--- src/rtl/enc8b10b_framer.sv ---
// 8b/10b packet framer: preamble, encoded payload, K23.7, optional CRC-32, K28.5.
// Running disparity persists across packets; every output is registered.
module enc8b10b_framer #(
    parameter int PREAMBLE_LEN = 4,
    parameter int CRC_EN       = 1,
    parameter int LSB_FIRST    = 1
) (
    input  logic       clk,
    input  logic       reset,
    input  logic       pushin,
    input  logic [8:0] datain,
    input  logic       startin,
    input  logic       endin,
    output logic       readyout,
    output logic       pushout,
    output logic [9:0] dataout,
    output logic       startout,
    output logic       endout,
    output logic       errout
);

    typedef enum logic [2:0] {IDLE, PRE, DATA, EOP, CRC, SOF_END} state_t;

    localparam logic [8:0] K281 = 9'h13C;
    localparam logic [8:0] K285 = 9'h1BC;
    localparam logic [8:0] K237 = 9'h1F7;

    state_t      state_q;
    logic [3:0]  cnt_q;
    logic [8:0]  hold_q;
    logic        hold_end_q;
    logic        rd_q;
    logic [31:0] crc_q;
    logic        rdy_q;

    logic        accept, drop, pre_done;
    logic [7:0]  crc_b;
    logic [8:0]  sel_d, enc_in_d;
    logic        kbad_d;
    logic [10:0] enc_d;
    logic [9:0]  dout_d;

    // Returns {rd_out, abcdei, fghj}; bit 9 of the symbol is code bit a.
    function automatic logic [10:0] enc(input logic k, input logic [7:0] b, input logic rd);
        logic [4:0] x;
        logic [2:0] y;
        logic [5:0] s6;
        logic [3:0] s4;
        logic       rd6;
        logic       a7;
        x = b[4:0];
        y = b[7:5];
        case (x)
            5'd0:  s6 = 6'b100111;  5'd1:  s6 = 6'b011101;
            5'd2:  s6 = 6'b101101;  5'd3:  s6 = 6'b110001;
            5'd4:  s6 = 6'b110101;  5'd5:  s6 = 6'b101001;
            5'd6:  s6 = 6'b011001;  5'd7:  s6 = 6'b111000;
            5'd8:  s6 = 6'b111001;  5'd9:  s6 = 6'b100101;
            5'd10: s6 = 6'b010101;  5'd11: s6 = 6'b110100;
            5'd12: s6 = 6'b001101;  5'd13: s6 = 6'b101100;
            5'd14: s6 = 6'b011100;  5'd15: s6 = 6'b010111;
            5'd16: s6 = 6'b011011;  5'd17: s6 = 6'b100011;
            5'd18: s6 = 6'b010011;  5'd19: s6 = 6'b110010;
            5'd20: s6 = 6'b001011;  5'd21: s6 = 6'b101010;
            5'd22: s6 = 6'b011010;  5'd23: s6 = 6'b111010;
            5'd24: s6 = 6'b110011;  5'd25: s6 = 6'b100110;
            5'd26: s6 = 6'b010110;  5'd27: s6 = 6'b110110;
            5'd28: s6 = 6'b001110;  5'd29: s6 = 6'b101110;
            5'd30: s6 = 6'b011110;  default: s6 = 6'b101011;
        endcase
        if (k && x == 5'd28) s6 = 6'b001111;
        if (rd && (($countones(s6) != 3) || x == 5'd7)) s6 = ~s6;
        rd6 = ($countones(s6) != 3) ? ~rd : rd;
        case (y)
            3'd0:    s4 = 4'b1011;
            3'd1:    s4 = 4'b1001;
            3'd2:    s4 = 4'b0101;
            3'd3:    s4 = 4'b1100;
            3'd4:    s4 = 4'b1101;
            3'd5:    s4 = 4'b1010;
            3'd6:    s4 = 4'b0110;
            default: s4 = 4'b1110;
        endcase
        a7 = (y == 3'd7) &&
             (k || (!rd6 && (x == 5'd17 || x == 5'd18 || x == 5'd20)) ||
                   (rd6 && (x == 5'd11 || x == 5'd13 || x == 5'd14)));
        if (a7) s4 = 4'b0111;
        // Control symbols invert the neutral 3b/4b codes so commas stay unique.
        if (k) begin
            if (y == 3'd1 || y == 3'd2 || y == 3'd5 || y == 3'd6) s4 = ~s4;
            if (rd6) s4 = ~s4;
        end else if (rd6 && (($countones(s4) != 2) || y == 3'd3)) begin
            s4 = ~s4;
        end
        return {(($countones(s4) != 2) ? ~rd6 : rd6), s6, s4};
    endfunction

    function automatic logic [31:0] crc_upd(input logic [31:0] c, input logic [7:0] b);
        logic [31:0] r;
        r = c ^ {24'd0, b};
        for (int i = 0; i < 8; i++) r = r[0] ? ((r >> 1) ^ 32'hEDB88320) : (r >> 1);
        return r;
    endfunction

    assign accept   = pushin & readyout;
    assign drop     = pushin & ~readyout;
    assign pre_done = (cnt_q == 4'(PREAMBLE_LEN));
    assign readyout = rdy_q & ~reset;

    // Pick the byte the current state wants to emit and encode it.
    always_comb begin
        case (cnt_q[1:0])
            2'd0:    crc_b = ~crc_q[7:0];
            2'd1:    crc_b = ~crc_q[15:8];
            2'd2:    crc_b = ~crc_q[23:16];
            default: crc_b = ~crc_q[31:24];
        endcase
        case (state_q)
            PRE:     sel_d = pre_done ? hold_q : K281;
            DATA:    sel_d = datain;
            EOP:     sel_d = K237;
            CRC:     sel_d = {1'b0, crc_b};
            default: sel_d = K285;
        endcase
        kbad_d = sel_d[8] && !(sel_d[4:0] == 5'd28 ||
                 (sel_d[7:5] == 3'd7 && (sel_d[4:0] == 5'd23 || sel_d[4:0] == 5'd27 ||
                                         sel_d[4:0] == 5'd29 || sel_d[4:0] == 5'd30)));
        enc_in_d = kbad_d ? K285 : sel_d;
        enc_d    = enc(enc_in_d[8], enc_in_d[7:0], rd_q);
        dout_d   = '0;
        for (int i = 0; i < 10; i++) dout_d[i] = (LSB_FIRST != 0) ? enc_d[9-i] : enc_d[i];
    end

    // Framing FSM with registered outputs, disparity and CRC state.
    always_ff @(posedge clk or posedge reset) begin
        if (reset) begin
            state_q    <= IDLE;
            cnt_q      <= '0;
            hold_q     <= '0;
            hold_end_q <= 1'b0;
            rd_q       <= 1'b0;
            crc_q      <= 32'hFFFFFFFF;
            rdy_q      <= 1'b1;
            pushout    <= 1'b0;
            dataout    <= '0;
            startout   <= 1'b0;
            endout     <= 1'b0;
            errout     <= 1'b0;
        end else begin
            pushout  <= 1'b0;
            startout <= 1'b0;
            endout   <= 1'b0;
            errout   <= drop;
            case (state_q)
                IDLE: begin
                    if (accept && startin) begin
                        hold_q     <= datain;
                        hold_end_q <= endin;
                        crc_q      <= 32'hFFFFFFFF;
                        cnt_q      <= '0;
                        rdy_q      <= 1'b0;
                        state_q    <= PRE;
                    end else if (accept) begin
                        errout <= 1'b1;
                    end
                end
                PRE: begin
                    pushout <= 1'b1;
                    dataout <= dout_d;
                    rd_q    <= enc_d[10];
                    if (!pre_done) begin
                        startout <= (cnt_q == 4'd0);
                        cnt_q    <= cnt_q + 4'd1;
                    end else begin
                        cnt_q  <= '0;
                        errout <= drop | kbad_d;
                        if (!hold_q[8]) crc_q <= crc_upd(crc_q, hold_q[7:0]);
                        rdy_q   <= ~hold_end_q;
                        state_q <= hold_end_q ? EOP : DATA;
                    end
                end
                DATA: begin
                    if (accept) begin
                        pushout <= 1'b1;
                        dataout <= dout_d;
                        rd_q    <= enc_d[10];
                        errout  <= kbad_d | startin;
                        if (!datain[8]) crc_q <= crc_upd(crc_q, datain[7:0]);
                        if (endin) begin
                            rdy_q   <= 1'b0;
                            state_q <= EOP;
                        end
                    end
                end
                EOP: begin
                    pushout <= 1'b1;
                    dataout <= dout_d;
                    rd_q    <= enc_d[10];
                    cnt_q   <= '0;
                    state_q <= (CRC_EN != 0) ? CRC : SOF_END;
                end
                CRC: begin
                    pushout <= 1'b1;
                    dataout <= dout_d;
                    rd_q    <= enc_d[10];
                    cnt_q   <= cnt_q + 4'd1;
                    if (cnt_q[1:0] == 2'd3) begin
                        cnt_q   <= '0;
                        state_q <= SOF_END;
                    end
                end
                default: begin
                    pushout <= 1'b1;
                    dataout <= dout_d;
                    rd_q    <= enc_d[10];
                    endout  <= 1'b1;
                    rdy_q   <= 1'b1;
                    state_q <= IDLE;
                end
            endcase
        end
    end

endmodule

--- config.mk ---
export PLATFORM = ihp-sg13g2
export DESIGN_NAME = enc8b10b_framer
export DESIGN_NICKNAME = d
export VERILOG_FILES = /design/src/rtl/enc8b10b_framer.sv
export SDC_FILE = /design/constraint.sdc
export NUM_CORES = 1
export LEC_CHECK = 0
export BUFFER_PORTS_ARGS = -buffer_cell sg13g2_buf_2
export CORE_MARGIN = 25
export CORE_UTILIZATION = 45
export DETAILED_ROUTE_END_ITERATION = 10
export GPL_TIMING_DRIVEN = 0
export PLACE_DENSITY_LB_ADDON = 0.1
export SLEW_MARGIN = 0
export SYNTH_ARGS = -nofsm -noshare
export SYNTH_HDL_FRONTEND = slang
export SYNTH_SLANG_ARGS = --single-unit
--- constraint.sdc ---
create_clock -name clk -period 2.1 [get_ports clk]
set_input_delay 0.42 -clock clk [delete_from_list [all_inputs] [get_ports clk]]
set_output_delay 0.42 -clock clk [all_outputs]
set_load 0.01 [all_outputs]
==> results.py, run 1 <==
metrics = {
    "sta": {
        "hold_viol_final": 0,
        "hold_slack_ns": 0.2828,
        "rsz0062_at_grt": "yes",
        "drv_fanout": 1,
        "finalMaxSlewViolations": 0,
        "period_needed_ns": 2.444,
        "period_share_pct": 116.4,
        "setup_ws_ns": -0.3440,
        "fmax_mhz": 409.2,
        "setup_viol": 11,
        "slew_headroom_pct": 82.06,
        "setup_tns_ns": -3.198,
        "tightest_slew_ns": 0.4498,
        "skew_ns": 0.02439,
    },
    "floorplanning": {
        "fp-row-count": 40,
        "initial_core_util_pct": 45.75,
        "dieArea_um2": 41280,
        "coreArea_um2": 23080,
        "die_x_um": 203.2,
        "num_io_pins": 29,
        "die_h_um": 203.2,
        "tap_cells": 0,
    },
    "layout": {
        "syn_to_final_growth_pct": 22.83,
        "mostFrequentLayoutCells": "xnor2_1 (126), buf_1 (99), o21ai_1 (70)",
        "fin_cells": 871,
        "drive_above_1_share_pct": 17.80,
        "nets": 872,
        "layout_commonest_cell": "xnor2_1",
        "fin_area_um2": 12970,
        "n_antenna_cell": 0,
    },
    "setup_path": {
        "setup.worst_path.start_class": "register",
        "end_kind": "register",
        "max_stage_delay_ns": 0.19,
        "cp.arrival_ns": 2.62,
        "worstPathRequired_ns": 2.27,
        "critical_path_depth": 19,
        "worst-path-buf-inv": 7,
        "cp_cell_sequence": "buf_8, nor2b_2, buf_8, nand4_1, nand4_1, buf_2, buf_4, buf_8, and2_2, mux2_1, o21ai_1, a21oi_2, buf_2, xnor2_1, buf_2, a21o_2, nand3_1, a221oi_1, nand3b_1",
        "ff2ff_path_depth": 19,
        "cp_top_family": "buffers and inverters",
        "path_class": "register to register",
        "worst_path_max_delay_cell": "dfrbpq_1",
        "crit_fanout": 8,
    },
    "clocking": {
        "clockRootBuffer": "buf_8",
        "cts_buffers": 17,
        "cts_sinks": 65,
        "clockBufferDepth": 2,
        "tritoncts": "done",
        "clkLatencyLatePin_ns": 0.32,
        "clk_pin_slew_ns": 0.03,
        "h-tree-depth": 4,
    },
    "status": {
        "violations": "fanout limit, setup timing",
        "status": "complete, but fails checks",
    },
    "detailed_routing": {
        "drt_iter0_markers": 523,
        "drt_wl_total_um": 27450,
        "drtPass1Iterations": 5,
        "drc": 0,
        "vias": 5883,
        "antenna_left": 0,
        "vias_per_cell": 6.754,
        "detail_route.wl_per_cell_um": 31.52,
    },
    "grt": {
        "grt_max_degree": 17,
        "grt_pass1_wl_um": 41420,
        "antenna_found_initial": 0,
        "grt_pass1_vias": 5746,
        "grt_overflow": 0,
        "track_usage_pct": 8.831,
    },
    "logic_synthesis": {
        "synth_area_per_cell_um2": 14.91,
        "yosys_register_bits": 65,
        "syn_area_um2": 10560,
        "yosysSeqAreaShare_pct": 30.16,
        "syn_nets": 722,
        "ys_types": 36,
        "synth_cells": 708,
        "yosys_warnings": 1,
    },
    "placed_design": {
        "placed_cell_area_um2": 11160,
        "port_buffers": 28,
        "hpwl_um": 20390,
        "place_congestion": 0.5075,
        "dp.cells": 783,
    },
    "min_path": {
        "min_path_cells": 2,
        "worstHoldPathType": "register to register",
    },
    "job": {
        "maxCapViolCount": 0,
    },
}
registers in the layout, indices dropped and copies added, names as in the netlist:
signal / flops
startout: 1
errout: 1
crc_q: 32
state_q: 3
dataout: 10
endout: 1
cnt_q: 4
hold_end_q: 1
rdy_q: 1
rd_q: 1
hold_q: 9
pushout: 1
final timing paths:
path,from,to,slack [ns]
hold reg to reg,dataout[1]$_DFFE_PP0P_,dataout[1]$_DFFE_PP0P_,0.28
min in group asynchronous,reset,dataout[8]$_DFFE_PP0P_,0.56
setup / recovery,cnt_q[2]$_DFFE_PP0P_,dataout[6]$_DFFE_PP0P_,-0.34
hold / removal,dataout[1]$_DFFE_PP0P_,dataout[1]$_DFFE_PP0P_,0.28
setup reg to reg,cnt_q[2]$_DFFE_PP0P_,dataout[6]$_DFFE_PP0P_,-0.34
max in group asynchronous,reset,dataout[6]$_DFFE_PP0P_,0.94
repair_timing:
action | in CTS | in global routing
hold endpoints to repair | 0 | 0
endpoints found under the setup margin | 43 | 36
hold buffers | 0 | 0
gates resized for setup | 62 | 47
pin swaps | 29 | 34
setup buffers | 35 | 31
cloned | 0 | 0
tightest hold or removal path, stage by stage, from the launching register on:
cell	delay, ns
dfrbpq_1	0.18
nand2_1	0.04
o21ai_1	0.04
cell usage after synthesis, drive strengths merged:
| library cell | instances | area, um2 |
|---|---|---|
| and2 | 11 | 99.79 |
| a22oi | 15 | 162.7 |
| nand3 | 23 | 208.7 |
| xnor2 | 126 | 1829 |
| nand3b | 6 | 76.20 |
| nor3 | 19 | 179.6 |
| nor2b | 5 | 52.62 |
| a21oi | 29 | 274.0 |
| mux2 | 34 | 616.9 |
| and3 | 2 | 25.40 |
| and4 | 2 | 29.03 |
| nand2 | 48 | 362.9 |
| nand4 | 11 | 119.8 |
| a21o | 18 | 228.6 |
| o21ai | 70 | 635.0 |
| nor2 | 46 | 352.0 |
| nor4 | 7 | 87.09 |
| nand2b | 11 | 99.79 |
| or3 | 3 | 38.10 |
| buf | 67 | 758.4 |
| mux4 | 3 | 114.3 |
| dfrbpq | 65 | 3184 |
| a221oi | 30 | 435.5 |
| or2 | 9 | 81.65 |
| xor2 | 27 | 391.9 |
| inv | 21 | 116.1 |
area by class of cell:
cell class	count	area (um2)
Timing Repair Buffer	139	1448
Clock inverter	15	81.65
Sequential cell	65	3190
Inverter	21	116.1
Fill cell	1289	10110
Multi-Input combinational cell	555	6601
Buffer	59	785.6
Clock buffer	17	749.3
kinds of logic (layout without fill, tap and decap cells):
logic type,count (synthesis),after routing,synth area share [%]
flip-flops,65,65,30.16
AO/OA/AOI/OAI,162,162,16.44
buffers and inverters,88,251,8.282
XOR/XNOR,153,153,21.03
multiplexers,37,37,6.925
AND/OR/NAND/NOR,203,203,17.17
routing by layer:
metal | GRT usage, % | vias to the layer above | wire (um)
Metal3 | 14.57 | 271 | 12570
Metal1 | - | 2821 | -
Metal5 | 0 | - | 16
Metal4 | 0.2961 | 4 | 1625
Metal2 | 21.16 | 2787 | 13240
per-stage QoR:
step	worst slack (ns)	utilization (%)
2_1_floorplan	0.003775	-
3_3_place_gp	-0.4850	46.88
3_5_place_dp	-1.089	48.36
4_1_cts	-0.4038	54.06
5_1_grt	-0.5300	56.20
6_report	-0.3440	56.20
Power of run 1 is left out: the tool's default activity adds up to more than one toggle a clock period on the data nets, which glitch-free logic cannot reach.
==> run 2: changes to the inputs <==
PLACE_DENSITY_LB_ADDON = unset   (was 0.1)
REMOVE_ABC_BUFFERS = 1   (was unset)
==> run 2 against run 1 <==
  * The flow still finishes with violations (fanout limit, setup timing)
  * Sequential cell count unchanged
  * Maximum frequency increased by 3.0%
  * Worst setup slack improved by 0.071 ns
  * First-iteration DRC count decreased by 25%
  * Highest routed layer unchanged
  * Register-to-register slack improved by 0.07 ns
  * Critical path depth decreased by 3
==> results.py, run 2 (same netlist as run 1, synthesis figures left out) <==
metrics = {
    "setup_path": {
        "end_kind": "register",
        "path_class": "register to register",
        "ff2ff_path_depth": 16,
        "crit_fanout": 6,
        "setup.worst_path.start_class": "register",
        "cp-startpoint": "cnt_q[1]$_DFFE_PP0P_",
        "worstPathRequired_ns": 2.27,
        "r2r_end": "dataout[6]$_DFFE_PP0P_",
        "cp.arrival_ns": 2.55,
        "reg2reg_slack_ns": -0.27,
        "r2r-start": "cnt_q[1]$_DFFE_PP0P_",
    },
    "sta": {
        "period_needed_ns": 2.373,
        "setup_viol": 11,
        "slew_headroom_pct": 80.25,
        "setup_ws_ns": -0.2727,
        "period_share_pct": 113.0,
        "skew_ns": 0.004749,
        "finalMaxSlewViolations": 0,
        "rsz0062_at_grt": "yes",
        "fmax_mhz": 421.5,
        "hold_viol_final": 0,
        "drv_fanout": 1,
        "tightest_slew_ns": 0.4952,
    },
    "grt": {
        "grt_overflow": 0,
        "grt_pass1_vias": 5853,
        "track_usage_pct": 8.533,
        "grt_max_degree": 17,
        "grt_pass1_wl_um": 40630,
        "antenna_found_initial": 0,
    },
    "detailed_routing": {
        "drt_wl_total_um": 26800,
        "drtPass1Iterations": 5,
        "drt_iter0_markers": 392,
        "detail_route.wl_per_cell_um": 29.68,
        "drc": 0,
        "vias_per_cell": 6.770,
        "vias": 6113,
        "antenna_left": 0,
    },
    "layout": {
        "nets": 904,
        "syn_to_final_growth_pct": 23.75,
        "layout_commonest_cell": "buf_1",
        "n_antenna_cell": 0,
        "largest_register": "crc_q",
        "drive_above_1_share_pct": 17.28,
        "mostFrequentLayoutCells": "buf_1 (147), xnor2_1 (126), o21ai_1 (70)",
        "reg.largest.list": "crc_q x32, dataout x10, hold_q x9",
        "largest_reg_flops": 32,
        "fin_cells": 903,
    },
    "min_path": {
        "min_path_cells": 2,
        "worstHoldPathType": "register to register",
        "hold_path_end": "dataout[0]$_DFFE_PP0P_",
        "min_from": "dataout[0]$_DFFE_PP0P_",
    },
    "placed_design": {
        "port_buffers": 28,
        "place_congestion": 0.5062,
        "dp.cells": 735,
        "hpwl_um": 18750,
    },
    "status": {
        "violations": "fanout limit, setup timing",
        "status": "complete, but fails checks",
    },
    "floorplanning": {
        "tap_cells": 0,
        "fp-row-count": 40,
        "initial_core_util_pct": 45.75,
        "die_x_um": 203.2,
        "num_io_pins": 29,
        "coreArea_um2": 23080,
        "dieArea_um2": 41280,
        "die_h_um": 203.2,
    },
    "job": {
        "maxCapViolCount": 0,
    },
    "clocking": {
        "cts_buffers": 17,
        "clk_pin_slew_ns": 0.03,
        "tritoncts": "done",
        "cts_sinks": 65,
        "clkLatencyLatePin_ns": 0.30,
        "h-tree-depth": 4,
        "clockRootBuffer": "buf_8",
        "clockBufferDepth": 2,
        "cts_hold_buf": 0,
    },
}
[run 2: cell count changes in the layout (fill, tap and decap cells not counted), sizes merged]
| cell | previous run | this run |
|---|---|---|
| buf | 215 | 247 |
[run 2: timing repair]
action | CTS | global route
pin swaps | 46 | 38
setup buffers | 105 | 46
gates resized for setup | 104 | 32
setup endpoints to repair | 44 | 22
[run 2: layout make-up]
cell class,instances,area (um2)
clock buffer,17,749.3
inverter,21,123.4
fill,1230,10010
timing repair buffer,230,2281
multi-input combinational,555,6637
clock inverter,15,81.65
sequential,65,3195
[run 2: how the worst max path moves through the flow]
| stage | to | cells past startpoint | slack (ns) |
|---|---|---|---|
| after floorplan | dataout[3]$_DFFE_PP0P_ | 12 | -1.12 |
| after global placement | crc_q[18]$_DFFE_PP1P_ | 9 | -2.29 |
| after detailed placement | dataout[3]$_DFFE_PP0P_ | 17 | -1.39 |
| after CTS | dataout[6]$_DFFE_PP0P_ | 17 | -0.15 |
| after global routing | dataout[6]$_DFFE_PP0P_ | 16 | -0.39 |
| final | dataout[6]$_DFFE_PP0P_ | 16 | -0.27 |
[run 2: worst max-delay path, cell delays in order (launching register included)]
cell and delay [ns]:
dfrbpq_2 0.21, buf_8 0.09, buf_16 0.07, mux2_1 0.15, nand4_1 0.05, nand4_1 0.21
buf_2 0.16, nor2_2 0.13, nand2b_1 0.12, nor3_1 0.12, or2_1 0.16, xor2_1 0.17
buf_2 0.13, mux2_2 0.21, o21ai_1 0.10, a221oi_1 0.06, nand3b_1 0.11
[run 2: per-layer routing]
layer	routed length, um	up-vias	part of all wire [%]	track usage, %
Metal1	-	2890	-	-
Metal2	13170	2824	49	21.43
Metal3	10850	383	40	12.55
Metal4	2677	16	10	1.153
Metal5	97	-	0.36	0.09224
[run 2: through the flow]
stage	setup WS (ns)	util, %	TNS (ns)	hold slack (ns)	cell area (um2)
2_1_floorplan	-1.117	-	-33.38	0.2725	9801
3_3_place_gp	-2.289	43.57	-105.72	0.2705	10060
3_5_place_dp	-1.385	45.64	-29.82	0.2752	10530
4_1_cts	-0.1528	54.67	-1.297	0.2827	12620
5_1_grt	-0.3900	56.62	-4.150	0.3042	13070
6_report	-0.2727	56.62	-2.411	0.2807	13070
Power of run 2 is left out for the same reason.
==> run 3: changes to the inputs <==
ABC_AREA = 1   (was unset)
BUFFER_PORTS_ARGS = -buffer_cell sg13g2_buf_4   (was -buffer_cell sg13g2_buf_2)
==> run 3 against run 2 <==
  * The flow still finishes with violations (fanout limit, setup timing)
  * First-iteration DRC count increased by 91%
  * Clock skew fell by 0.00069 ns
  * Worst hold slack better by 0.020 ns
  * Area after synthesis grew 0.65%
  * Register-to-register slack got worse by 1.7 ns
  * Design area up 7.4%
  * Critical endpoint is now dataout[9]$_DFFE_PP0P_
==> results.py, run 3 <==
metrics = {
    "status": {
        "status": "complete, but fails checks",
        "violations": "fanout limit, setup timing",
    },
    "sta": {
        "period_needed_ns": 4.056,
        "slew_headroom_pct": 81.64,
        "skew_ns": 0.004060,
        "period_share_pct": 193.1,
        "fmax_mhz": 246.6,
        "rsz0062_at_grt": "yes",
        "hold_viol_final": 0,
        "drv_fanout": 1,
        "setup_ws_ns": -1.956,
        "setup_viol": 15,
        "tightest_slew_ns": 0.4603,
        "finalMaxSlewViolations": 0,
    },
    "layout": {
        "n_antenna_cell": 0,
        "drive_above_1_share_pct": 19.14,
        "nets": 1145,
        "largest_register": "crc_q",
        "layout_commonest_cell": "buf_1",
        "fin_util_pct": 60.64,
        "largest_reg_flops": 32,
        "syn_to_final_growth_pct": 32.09,
        "reg.largest.list": "crc_q x32, dataout x10, hold_q x9",
        "mostFrequentLayoutCells": "buf_1 (200), o21ai_1 (96), inv_1 (93)",
        "fin_area_um2": 14040,
    },
    "logic_synthesis": {
        "yosys_register_bits": 65,
        "yosys_warnings": 1,
        "synth_area_per_cell_um2": 12.27,
        "synth_area_leader_cell": "dfrbpq_1",
        "ys_types": 31,
        "synth_top_area_share_pct": 29.96,
        "synth_cells": 866,
        "syn_area_um2": 10630,
        "yosysSeqAreaShare_pct": 29.96,
        "synth_flop_cell": "dfrbpq_1",
        "synthTopCellsByArea": "dfrbpq_1 (30%), xnor2_1 (11%), o21ai_1 (8.2%)",
        "yosysMostFrequentCell": "nand2_1",
        "synth_common_cells": "nand2_1 (112), o21ai_1 (96), inv_1 (85)",
    },
    "setup_path": {
        "path_class": "register to register",
        "end_kind": "register",
        "cp.arrival_ns": 4.23,
        "worst_path_max_delay_cell": "dfrbpq_2",
        "cp_common_cell": "nand2_2",
        "crit_fanout": 8,
        "max_stage_delay_ns": 0.19,
        "setup.worst_path.start_class": "register",
        "worstPathRequired_ns": 2.28,
    },
    "grt": {
        "track_usage_pct": 8.939,
        "grt_pass1_vias": 6490,
        "grt_max_degree": 17,
        "antenna_found_initial": 0,
        "grt_pass1_wl_um": 42720,
        "grt_overflow": 0,
    },
    "clocking": {
        "tritoncts": "done",
        "cts_buffers": 17,
        "clkLatencyLatePin_ns": 0.30,
        "h-tree-depth": 4,
        "clockRootBuffer": "buf_8",
        "cts_sinks": 65,
        "cts_hold_buf": 0,
        "clockBufferDepth": 2,
        "clk_pin_slew_ns": 0.03,
    },
    "detailed_routing": {
        "vias": 7387,
        "drt_iter0_markers": 750,
        "drc": 0,
        "drtPass1Iterations": 5,
        "drt_wl_total_um": 31820,
        "antenna_left": 0,
        "detail_route.wl_per_cell_um": 27.82,
        "vias_per_cell": 6.457,
    },
    "floorplanning": {
        "num_io_pins": 29,
        "die_h_um": 203.7,
        "coreArea_um2": 23150,
        "die_x_um": 203.7,
        "initial_core_util_pct": 45.91,
        "fp-row-count": 40,
        "dieArea_um2": 41490,
        "tap_cells": 0,
    },
    "job": {
        "maxCapViolCount": 0,
    },
    "min_path": {
        "worstHoldPathType": "register to register",
    },
    "placed_design": {
        "port_buffers": 28,
        "placed_cell_area_um2": 11000,
        "place_congestion": 0.4925,
        "hpwl_um": 18770,
    },
}
run 3: cell count changes in the layout (fill, tap and decap cells not counted), moves of 37 or more:
cell | before | now
inv_1 | 33 | 93
nand3_1 | 23 | 78
a21oi_1 | 23 | 76
buf_1 | 147 | 200
xnor2_1 | 126 | 77
nand2_1 | 38 | 86
nand2_2 | 10 | 47
run 3: logic make-up after synthesis:
group                     after synthesis  synth area share (%)
and+or+nand+nor                       369                 29.28
AOI/OAI and AO/OA                     196                 17.29
buffers and inverters                 129                 8.621
xor gates and xnor gates              100                 13.66
DFF                                    65                 29.96
muxes                                   7                 1.195
run 3: per-layer routing:
metal	part of all wire, %	GRT usage (%)	wire, um	up-vias
Metal5	0.46	0	146	-
Metal4	13	0.5590	3978	33
Metal3	43	15.09	13620	526
Metal2	44	20.73	14080	3393
Metal1	-	-	-	3435
run 3: critical path: cells and delay by family, from the launching register on:
| family | cells | cell delay, ns |
|---|---|---|
| AO/OA/AOI/OAI | 5 | 0.48 |
| XOR/XNOR | 3 | 0.34 |
| buffers and inverters | 8 | 0.87 |
| flip-flops | 1 | 0.19 |
| AND/OR/NAND/NOR | 23 | 2.04 |
run 3: path summary, 6_finish.rpt:
| kind | startpoint | end | depth (start not counted) | slack, ns |
|---|---|---|---|---|
| min in group asynchronous | reset | crc_q[9]$_DFFE_PP1P_ | 4 | 0.72 |
| setup / recovery | state_q[1]$_DFFE_PP0P_ | dataout[9]$_DFFE_PP0P_ | 39 | -1.96 |
| setup reg to reg | state_q[1]$_DFFE_PP0P_ | dataout[9]$_DFFE_PP0P_ | 39 | -1.96 |
| hold reg to reg | dataout[8]$_DFFE_PP0P_ | dataout[8]$_DFFE_PP0P_ | 2 | 0.30 |
| hold / removal | dataout[8]$_DFFE_PP0P_ | dataout[8]$_DFFE_PP0P_ | 2 | 0.30 |
| max in group asynchronous | reset | crc_q[30]$_DFFE_PP1P_ | 6 | 0.79 |
run 3: area by class of cell:
cell class | count | area (um2)
inverter | 92 | 540.7
sequential | 65 | 3192
clock inverter | 15 | 81.65
clock buffer | 17 | 749.3
fill | 1177 | 9112
multi-input combinational | 672 | 6770
timing repair buffer | 283 | 2707
run 3: stage by stage:
stage          hold WS (ns)  worst slack (ns)  TNS (ns)  instances
3_3_place_gp         0.2873            -2.829   -124.71        857
3_5_place_dp         0.2847            -2.551    -42.66        908
6_report             0.3003            -1.956    -22.08       1144
2_1_floorplan        0.2624            -1.576    -37.83        829
4_1_cts              0.2899            -1.477    -12.04       1084
5_1_grt              0.2808            -2.177    -24.82       1144
run 3: repair_timing:
item                       4_1_cts  5_1_grt
gates resized for setup         93       52
hold endpoints to repair         0        0
pin swaps                       43       41
setup endpoints to repair       44       33
setup buffers                  148       84
Power of run 3 is left out for the same reason.
